`src/rtl/pipeline_hazard_ctrl_pkg.sv`:
```
// -----------------------------------------------------------------------------
// pipeline_hazard_ctrl_pkg
//   Shared definitions for the AK-16 pipeline sequencing controller.
//   - state_e        : HALT drain FSM states (RUN / DRAIN / HALTED).
//   - *_DEFAULT      : default parameter values used by the controller.
//   - drain_cnt_width: width needed to count 0 .. DRAIN_CYCLES-1.
// -----------------------------------------------------------------------------
package pipeline_hazard_ctrl_pkg;

  typedef enum logic [1:0] {
    ST_RUN    = 2'd0,
    ST_DRAIN  = 2'd1,
    ST_HALTED = 2'd2
  } state_e;

  localparam int REG_AW_DEFAULT       = 4;
  localparam int DRAIN_CYCLES_DEFAULT = 4;
  localparam int CNT_W_DEFAULT        = 16;

  // A single-cycle drain still needs one bit of counter.
  function automatic int drain_cnt_width(input int cycles);
    return (cycles > 1) ? $clog2(cycles) : 1;
  endfunction

endpackage

```
`src/rtl/pipeline_hazard_ctrl_sat_counter.sv`:
```
// -----------------------------------------------------------------------------
// sat_counter
//   Event counter that sticks at all-ones instead of wrapping.
//   Ports:
//     clk  in  1  clock, posedge
//     rst  in  1  asynchronous active-high reset, clears the count
//     inc  in  1  count one event this cycle
//     q    out W  current count
// -----------------------------------------------------------------------------
module sat_counter
  import pipeline_hazard_ctrl_pkg::*;
#(
  parameter int W = CNT_W_DEFAULT
) (
  input  logic         clk,
  input  logic         rst,
  input  logic         inc,
  output logic [W-1:0] q
);

  logic [W-1:0] cnt_q;
  logic [W-1:0] cnt_d;

  always_comb begin
    cnt_d = cnt_q;
    if (inc && (cnt_q != {W{1'b1}})) begin
      cnt_d = cnt_q + W'(1);
    end
  end

  always_ff @(posedge clk or posedge rst) begin
    if (rst) begin
      cnt_q <= '0;
    end else begin
      cnt_q <= cnt_d;
    end
  end

  assign q = cnt_q;

endmodule

```
`src/rtl/pipeline_hazard_ctrl.sv`:
```
// -----------------------------------------------------------------------------
// pipeline_hazard_ctrl
//   Central sequencing controller for the AK-16 6-stage pipeline
//   (IF -> ID -> EX1 -> EX2 -> MEM -> WB).
//   - Load-use hazard detection against loads in EX1 and EX2 (ALU results are
//     forwarded, only load data arrives late, at the end of MEM).
//   - Stall / bubble generation and branch flush (flush wins over stall).
//   - HALT drain FSM: RUN -> DRAIN -> HALTED, with a sticky halted flag.
//   - Saturating performance counters for stall cycles and flush events.
//
//   Ports:
//     clk, rst                     clock (posedge), async active-high reset
//     id_rs1/id_rs2, id_use_rs*    ID source registers and their use flags
//     id_is_halt                   ID instruction is HALT
//     ex1_rd/ex1_is_load           EX1 destination and load flag
//     ex2_rd/ex2_is_load           EX2 destination and load flag
//     ex2_br_taken                 branch/jump resolved taken in EX2
//     fetch_en                     PC may advance / IF may fetch
//     stall_signal                 hold PC and IF/ID
//     id_bubble                    inject NOP into ID/EX1
//     flush_signal                 clear IF/ID, ID/EX1, EX1/EX2
//     halted                       sticky, HALT has retired
//     perf_stall / perf_flush      saturating stall-cycle / flush-event counts
// -----------------------------------------------------------------------------
module pipeline_hazard_ctrl
  import pipeline_hazard_ctrl_pkg::*;
#(
  parameter int REG_AW       = REG_AW_DEFAULT,
  parameter int DRAIN_CYCLES = DRAIN_CYCLES_DEFAULT,
  parameter int CNT_W        = CNT_W_DEFAULT
) (
  input  logic              clk,
  input  logic              rst,
  input  logic [REG_AW-1:0] id_rs1,
  input  logic [REG_AW-1:0] id_rs2,
  input  logic              id_use_rs1,
  input  logic              id_use_rs2,
  input  logic              id_is_halt,
  input  logic [REG_AW-1:0] ex1_rd,
  input  logic              ex1_is_load,
  input  logic [REG_AW-1:0] ex2_rd,
  input  logic              ex2_is_load,
  input  logic              ex2_br_taken,
  output logic              fetch_en,
  output logic              stall_signal,
  output logic              id_bubble,
  output logic              flush_signal,
  output logic              halted,
  output logic [CNT_W-1:0]  perf_stall,
  output logic [CNT_W-1:0]  perf_flush
);

  localparam int              DCW        = drain_cnt_width(DRAIN_CYCLES);
  localparam logic [DCW-1:0]  DRAIN_LAST = DCW'(DRAIN_CYCLES - 1);

  state_e         state_q;
  state_e         state_d;
  logic [DCW-1:0] drain_cnt_q;
  logic [DCW-1:0] drain_cnt_d;
  logic           halted_q;
  logic           halted_d;

  logic           hz1;
  logic           hz2;
  logic           stall_w;
  logic           flush_w;

  // A load in flight blocks a dependant in ID. R0 is hardwired zero, so a
  // "load to R0" never produces data anyone waits for.
  function automatic logic load_hit(
    input logic              is_load,
    input logic [REG_AW-1:0] rd,
    input logic              use1,
    input logic [REG_AW-1:0] rs1,
    input logic              use2,
    input logic [REG_AW-1:0] rs2
  );
    return is_load && (rd != '0) &&
           ((use1 && (rs1 == rd)) || (use2 && (rs2 == rd)));
  endfunction

  assign hz1 = load_hit(ex1_is_load, ex1_rd, id_use_rs1, id_rs1, id_use_rs2, id_rs2);
  assign hz2 = load_hit(ex2_is_load, ex2_rd, id_use_rs1, id_rs1, id_use_rs2, id_rs2);

  // Combinational control. While reset is held the pipeline is told to run
  // freely, whatever the stage inputs say. A flush squashes the dependant in
  // ID anyway, so it overrides the stall and keeps fetch on for the redirect.
  always_comb begin
    flush_w = 1'b0;
    stall_w = 1'b0;
    if (!rst) begin
      flush_w = ex2_br_taken && (state_q != ST_HALTED);
      stall_w = (hz1 || hz2) && !flush_w && (state_q == ST_RUN);
    end
  end

  assign flush_signal = flush_w;
  assign stall_signal = stall_w;
  assign id_bubble    = stall_w || flush_w || (!rst && (state_q != ST_RUN));
  assign fetch_en     = rst || ((state_q == ST_RUN) && !stall_w);
  assign halted       = halted_q;

  // HALT drain sequencing. drain_cnt tracks how far the HALT has travelled
  // past ID; only while it sits in EX1 (count 0) can an older branch in EX2
  // still squash it.
  always_comb begin
    state_d     = state_q;
    drain_cnt_d = drain_cnt_q;
    halted_d    = halted_q;
    unique case (state_q)
      ST_RUN: begin
        if (id_is_halt && !stall_w && !flush_w) begin
          state_d     = ST_DRAIN;
          drain_cnt_d = '0;
        end
      end
      ST_DRAIN: begin
        drain_cnt_d = drain_cnt_q + DCW'(1);
        if (ex2_br_taken && (drain_cnt_q == '0)) begin
          state_d     = ST_RUN;
          drain_cnt_d = '0;
        end else if (drain_cnt_q == DRAIN_LAST) begin
          state_d  = ST_HALTED;
          halted_d = 1'b1;
        end
      end
      ST_HALTED: begin
        state_d = ST_HALTED;
      end
      default: begin
        state_d     = ST_RUN;
        drain_cnt_d = '0;
      end
    endcase
  end

  always_ff @(posedge clk or posedge rst) begin
    if (rst) begin
      state_q     <= ST_RUN;
      drain_cnt_q <= '0;
      halted_q    <= 1'b0;
    end else begin
      state_q     <= state_d;
      drain_cnt_q <= drain_cnt_d;
      halted_q    <= halted_d;
    end
  end

  // Stall/flush can only be active in RUN/DRAIN, so the counters implicitly
  // freeze once HALTED.
  sat_counter #(.W(CNT_W)) u_perf_stall (
    .clk (clk),
    .rst (rst),
    .inc (stall_w),
    .q   (perf_stall)
  );

  sat_counter #(.W(CNT_W)) u_perf_flush (
    .clk (clk),
    .rst (rst),
    .inc (flush_w),
    .q   (perf_flush)
  );

  // Once the HALT is past EX1, fetch is off and nothing younger than the
  // HALT can be a taken branch in EX2.
  a_no_late_branch_in_drain : assert property (
    @(posedge clk) disable iff (rst)
      !(ex2_br_taken && (state_q == ST_DRAIN) && (drain_cnt_q != '0))
  );

endmodule

```
`config.mk`:
```
export PLATFORM = ihp-sg13g2
export DESIGN_NAME = pipeline_hazard_ctrl
export DESIGN_NICKNAME = d
export VERILOG_FILES = /design/src/rtl/pipeline_hazard_ctrl_pkg.sv /design/src/rtl/pipeline_hazard_ctrl_sat_counter.sv /design/src/rtl/pipeline_hazard_ctrl.sv
export SDC_FILE = /design/constraint.sdc
export NUM_CORES = 1
export LEC_CHECK = 0
export BUFFER_PORTS_ARGS = -buffer_cell sg13g2_buf_2
export CAP_MARGIN = 20
export CORE_MARGIN = 20
export CORE_UTILIZATION = 51
export CTS_BUF_LIST = sg13g2_buf_8
export CTS_CLUSTER_SIZE = 4
export DETAILED_ROUTE_END_ITERATION = 10
export PLACE_DENSITY = 0.78
export SKIP_LAST_GASP = 1
export SYNTH_ARGS = -nofsm -noshare
export SYNTH_HDL_FRONTEND = slang
export SYNTH_HIERARCHICAL = 1
export SYNTH_SLANG_ARGS = --single-unit
export TNS_END_PERCENT = 50
```
`constraint.sdc`:
```
create_clock -name clk -period 2.34 [get_ports clk]
set_input_delay 0.468 -clock clk [delete_from_list [all_inputs] [get_ports clk]]
set_output_delay 0.468 -clock clk [all_outputs]
set_load 0.1 [all_outputs]
```
==> qor.yml, run 1 <==
hold_path:
  holdPathEnd: "halted"
  holdCritStartpoint: "halted"
  worstHoldPathCells: 2
  hp-class: "reg2reg"
grt:
  grt_overflow: 0
  grt_pass1_vias: 1836
  grt_max_degree: 9
  grt_pass1_wl_mm: 11.2
  antenna_found_initial: 0
  track_usage_pct: 6.36
power:
  ir_drop_uv: 4310
  power.density_nw_per_um2: 481
  p_leak_nw: 181
  p_total_w: 0.00220
setup_path:
  ff2ff_path_depth: 8
  cp_max_fo: 5
  cpPeakStageDelay_ns: 0.29
  rrSetupSlack_ns: 0.85
  critical_path.cell_chain: "buf_2, xor2_1, nor4_1, a22oi_1, and2_2, nor4_2, buf_2"
  worst_path_max_delay_cell: "buf_2"
  r2r_start: "state_q[0]"
  path_class: "in2out"
  setup.worst_path.end_class: "primary output"
  cp-startpoint: "ex1_rd[3]"
  crit_arrival_ns: 1.54
  crit_required_ns: 1.87
  crit_top_cell: "buf_2"
  r2r-end: "u_perf_flush/q[14]"
  critPathLaunchType: "input pin"
synth:
  synth-seq-cells: 37
  synthTopCellsByCount: "dfrbpq_1, a21oi_1, nand4_1"
  synth.most_common_cell: "dfrbpq_1"
  synth_top_area_cell: "dfrbpq_1"
  syn_inst: 227
  synth_nets: 251
  synth_area_per_cell_um2: 16.6
  synth_top_area_share_pct: 48.1
  yosys_most_used_dff: "dfrbpq_1"
  synthTopCellsByArea: "dfrbpq_1, xor2_1, nand4_1, a21oi_1, xnor2_1"
  ys_types: 26
  ys_warn_count: 5
  synth_area_um2: 3770
  synth_seq_area_share_pct: 48.1
sta:
  setup_violations: 0
  min_period_over_period_pct: 86.0
  rsz0062_at_grt: "no"
  setup_tns_ns: 0
  skew_ns: 0.00194
  drv_slew: 0
  clock.fmax_mhz: 497
  slew-limit-headroom_pct: 90.1
  worst_slew_pin_slew_ns: 0.248
  fin_ws_ns: 0.328
  hold_viol: 0
  drv_fanout: 0
  fin_crit_ns: 2.01
final_layout:
  finalNonFillerCells: 304
  layout-drive-gt1-share_pct: 24.7
  n_antenna_cell: 0
  area_growth_pct: 21.4
  fin_nets: 327
die:
  fp-row-count: 22
  num_tap_cells: 0
  io_pins: 61
  die_y_um: 126
  core_um2: 7110
  fp.dieW_um: 126
  die_area_um2: 15900
  start_util_pct: 53.0
detailed_routing:
  via_per_inst: 5.86
  drt_iter0_markers: 120
  drc_errors: 0
  via_count: 1780
  wire_per_inst_um: 23.4
  drtPass1Iterations: 4
  wirelength_mm: 7.11
  ant_nets: 0
placed_design:
  port_buffers: 60
  place_worst_setup_slack_ns: 0.222
  post-place-cells: 292
  gp_congestion: 0.534
  dpl.hpwl_mm: 5.56
clock_tree:
  cts_tree: "done"
  clock-sinks: 37
  cts_resized: 0
  hold_buffers: 0
  clockBufferDepth: 2
  clkSlewWorstSetupHoldPaths_ns: 0.03
  cts_buffers: 9
  clock_latency_ns: 0.17
  htreeDepth: 3
  cts_root_buffer: "buf_8"
  cts_setup_buffers: 0
run:
  cap_violations: 0
status:
  status: "complete, no violations"
## metal layers
layer | vias to the layer above | GRT usage [%] | wire length, µm
Metal5 | - | 0 | 11
Metal4 | 2 | 0 | 95
Metal3 | 30 | 9.33 | 2960
Metal2 | 765 | 17.1 | 4040
Metal1 | 983 | - | -
## power by group
part	internal [W]	switching, W
Combinational	0.000162	0.000482
Clock	0.000286	0.000167
Sequential	0.00101	0.0000897
Total	0.00146	0.000739
## per-stage QoR
step | instance area (µm²) | hold slack [ns] | utilization (%)
global route | 4570 | 0.301 | 64.4
floorplan | 3770 | 0.306 | -
finish | 4570 | 0.278 | 64.4
CTS | 4570 | 0.282 | 64.4
global placement | 4340 | 0.271 | 61.1
detailed placement | 4340 | 0.274 | 61.1
## area by class of cell
type	count	area, µm²
fill	375	2530
inverter	13	70.8
timing repair buffer	67	595
multi-input combinational	175	1870
clock inverter	3	16.3
sequential	37	1810
clock buffer	9	212
## worst max path at each step
stage / to / cells past startpoint / slack [ns]
2_1_floorplan: u_perf_stall/q[10] / 9 / -0.22
3_3_place_gp: u_perf_stall/q[12] / 10 / 0.30
3_5_place_dp: u_perf_stall/q[13] / 11 / 0.22
4_1_cts: stall_signal / 7 / 0.33
5_1_grt: stall_signal / 7 / 0.24
6_report: stall_signal / 7 / 0.33
## cell usage in the layout, fill, tap and decap left out, drive strengths merged
cell type,instances
a21o,1
a21oi,21
a22oi,3
and2,8
and3,2
buf,76
dfrbpq,37
inv,16
mux2,6
nand2,16
nand2b,6
nand3,13
nand3b,1
nand4,18
nor2,11
nor2b,10
nor3,8
nor4,7
o21ai,12
or2,1
or3,2
xnor2,13
xor2,16
## flip-flops by register name (all words and copies together), names as in the netlist
register / cells
u_perf_flush/q: 16
u_perf_stall/q: 16
drain_cnt_q: 2
state_q: 2
halted: 1
## worst max-delay path, delay by kind of cell
kind	cells	cell delay [ns]
buffers and inverters	2	0.37
AOI/OAI and AO/OA	1	0.13
and+or+nand+nor	3	0.49
xor gates and xnor gates	1	0.10
## cells by family after synthesis
kind of cell,share of synthesized area (%)
and+or+nand+nor,26.3
AOI/OAI and AO/OA,9.15
DFF,48.1
xor gates and xnor gates,11.2
buffers and inverters,2.36
muxes,2.89
(Power assumes the default switching activity.)
==> run 2: changes to the inputs <==
- BUFFER_PORTS_ARGS: -buffer_cell sg13g2_buf_2 -> -buffer_cell sg13g2_buf_4
- CTS_BUF_LIST: sg13g2_buf_8 -> default
- GPL_TIMING_DRIVEN: default -> 0
==> qor.yml, run 2 (synthesis gave the netlist of run 1 again) <==
die:
  core_um2: 7110  # unchanged
  start_util_pct: 53.0  # unchanged
  io_pins: 61  # unchanged
  fp.dieW_um: 126  # unchanged
  die_area_um2: 15900  # unchanged
  num_tap_cells: 0  # unchanged
  die_y_um: 126  # unchanged
  fp-row-count: 22  # unchanged
setup_path:
  rrSetupSlack_ns: 0.83  # was 0.85 ns
  path_class: "in2out"  # unchanged
  crit_arrival_ns: 1.58  # was 1.54 ns
  ff2ff_path_depth: 7  # was 8
  critPathLaunchType: "input pin"  # unchanged
  critical_path.cell_chain: "buf_4, xor2_1, nor4_1, a22oi_1, and2_2, nor4_2, buf_4"  # was buf_2, xor2_1, nor4_1, a22oi_1, and2_2, nor4_2, buf_2
  worst_path_max_delay_cell: "nor4_2"  # was buf_2
  crit_buf_inv: 2  # unchanged
  cp_max_fo: 5  # unchanged
  cpPeakStageDelay_ns: 0.26  # was 0.29 ns
  critical-path-top-delay-family: "simple AND/OR/NAND/NOR gates"  # unchanged
  setup.worst_path.end_class: "primary output"  # unchanged
  crit_top_cell: "buf_4"  # was buf_2
  r2r_start: "state_q[1]"  # was state_q[0]
  crit_required_ns: 1.87  # about the same
  r2r-end: "u_perf_stall/q[10]"  # was u_perf_flush/q[14]
final_layout:
  nFillCells: 350  # was 375
  finalNonFillerCells: 305  # was 304
  layout-drive-gt1-share_pct: 25.2  # was 24.7%
  n_antenna_cell: 0  # unchanged
  post-route-util_pct: 68.0  # was 64.4%
  final_common_cell: "buf_4"  # was buf_2
  layout_common_cells: "buf_4, dfrbpq_1, a21oi_1"  # was buf_2, dfrbpq_1, a21oi_1
  regArea_um2: 1810  # unchanged
  multi_input_area_um2: 1870  # unchanged
  area_growth_pct: 28.2  # was 21.4%
  fin_nets: 328  # was 327
grt:
  track_usage_pct: 6.49  # was 6.36%
  grt_pass1_wl_mm: 11.5  # was 11.2 mm
  grt_max_degree: 9  # unchanged
  antenna_found_initial: 0  # unchanged
  grt_overflow: 0  # unchanged
  grt_pass1_vias: 1843  # was 1836
sta:
  drv_fanout: 0  # unchanged
  skew_ns: 0.00374  # was 0.00194 ns
  setup_violations: 0  # unchanged
  setup_tns_ns: 0  # unchanged
  hold_ws_ns: 0.284  # was 0.278 ns
  fin_ws_ns: 0.297  # was 0.328 ns
  hold_viol: 0  # unchanged
  rsz0062_at_grt: "no"  # unchanged
  drv_slew: 0  # unchanged
  worst_slew_pin_slew_ns: 0.274  # was 0.248 ns
  min_period_over_period_pct: 87.3  # was 86.0%
  slew-limit-headroom_pct: 89.1  # was 90.1%
  clock.fmax_mhz: 489  # was 497 MHz
  fin_crit_ns: 2.04  # was 2.01 ns
detailed_routing:
  via_count: 1797  # was 1780
  wirelength_mm: 6.94  # was 7.11 mm
  ant_nets: 0  # unchanged
  drt_iter0_markers: 85  # was 120
  drtPass1Iterations: 4  # unchanged
  via_per_inst: 5.89  # was 5.86
  drc_errors: 0  # unchanged
  wire_per_inst_um: 22.7  # was 23.4 µm
clock_tree:
  clock-sinks: 37  # unchanged
  cts_setup_buffers: 0  # unchanged
  cts_resized: 0  # unchanged
  cts_tree: "done"  # unchanged
  htreeDepth: 3  # unchanged
  cts_root_buffer: "buf_4"  # was buf_8
  clockBufferDepth: 2  # unchanged
  hold_buffers: 0  # unchanged
  cts_buffers: 9  # unchanged
  clock_latency_ns: 0.22  # was 0.17 ns
  clkSlewWorstSetupHoldPaths_ns: 0.04  # was 0.03 ns
placed_design:
  post-place-cells: 293  # was 292
  gp_congestion: 0.523  # was 0.534
  place_worst_setup_slack_ns: 0.0895  # was 0.222 ns
  dpl.hpwl_mm: 5.64  # was 5.56 mm
  port_buffers: 60  # unchanged
run:
  cap_violations: 0  # unchanged
hold_path:
  hp-class: "reg2reg"  # unchanged
  holdCritStartpoint: "halted"  # unchanged
  worstHoldPathCells: 2  # unchanged
  holdPathEnd: "halted"  # unchanged
power:
  p_leak_nw: 172  # was 181 nW
  power.density_nw_per_um2: 431  # was 481 nW/µm²
  ir_drop_uv: 2540  # was 4310 µV
status:
  status: "complete, no violations"  # unchanged
==> run 2: worst max-delay path by stage <==
stage / start / to / slack [ns] / cells past startpoint
floorplan: id_rs2[2] / u_perf_stall/q[10] / -0.22 / 9
global placement: ex1_rd[3] / u_perf_stall/q[14] / 0.24 / 10
detailed placement: id_rs2[2] / u_perf_stall/q[10] / 0.09 / 11
CTS: id_rs2[2] / stall_signal / 0.29 / 7
global route: id_rs2[2] / u_perf_stall/q[14] / 0.17 / 11
finish: id_rs2[2] / stall_signal / 0.30 / 7
==> run 2: stage by stage <==
step           power (W)  cell area (µm²)
6_report         0.00208             4830
4_1_cts          0.00209             4830
5_1_grt          0.00217             4830
2_1_floorplan    0.00161             3770
3_5_place_dp     0.00181             4680
3_3_place_gp     0.00180             4640
==> run 2: worst register-to-register path: stages (launching register included) <==
cell      delay (ns)
dfrbpq_1        0.21
or2_1           0.14
nor4_2          0.23
nand4_1         0.24
nor2_2          0.11
buf_1           0.18
nand4_1         0.16
xnor2_1         0.11
==> run 2: layout make-up <==
cell class / instances / area share, %
buffer: 2 / 0.376
clock buffer: 9 / 2.71
clock inverter: 3 / 0.338
inverter: 13 / 1.47
multi-input combinational: 175 / 38.6
sequential: 37 / 37.5
timing repair buffer: 66 / 18.9
==> run 2: routing by layer <==
metal   vias to the layer above  track usage, %  wire length [µm]
Metal1                      986               -                 -
Metal2                      780            17.5              3910
Metal4                        0               0               121
Metal3                       31            9.49              2910
Metal5                        -               0                 0
==> run 2: where the power goes <==
group          internal (W)  switching (W)
Combinational      0.000215       0.000481
Clock              0.000144       0.000137
Sequential          0.00101      0.0000935
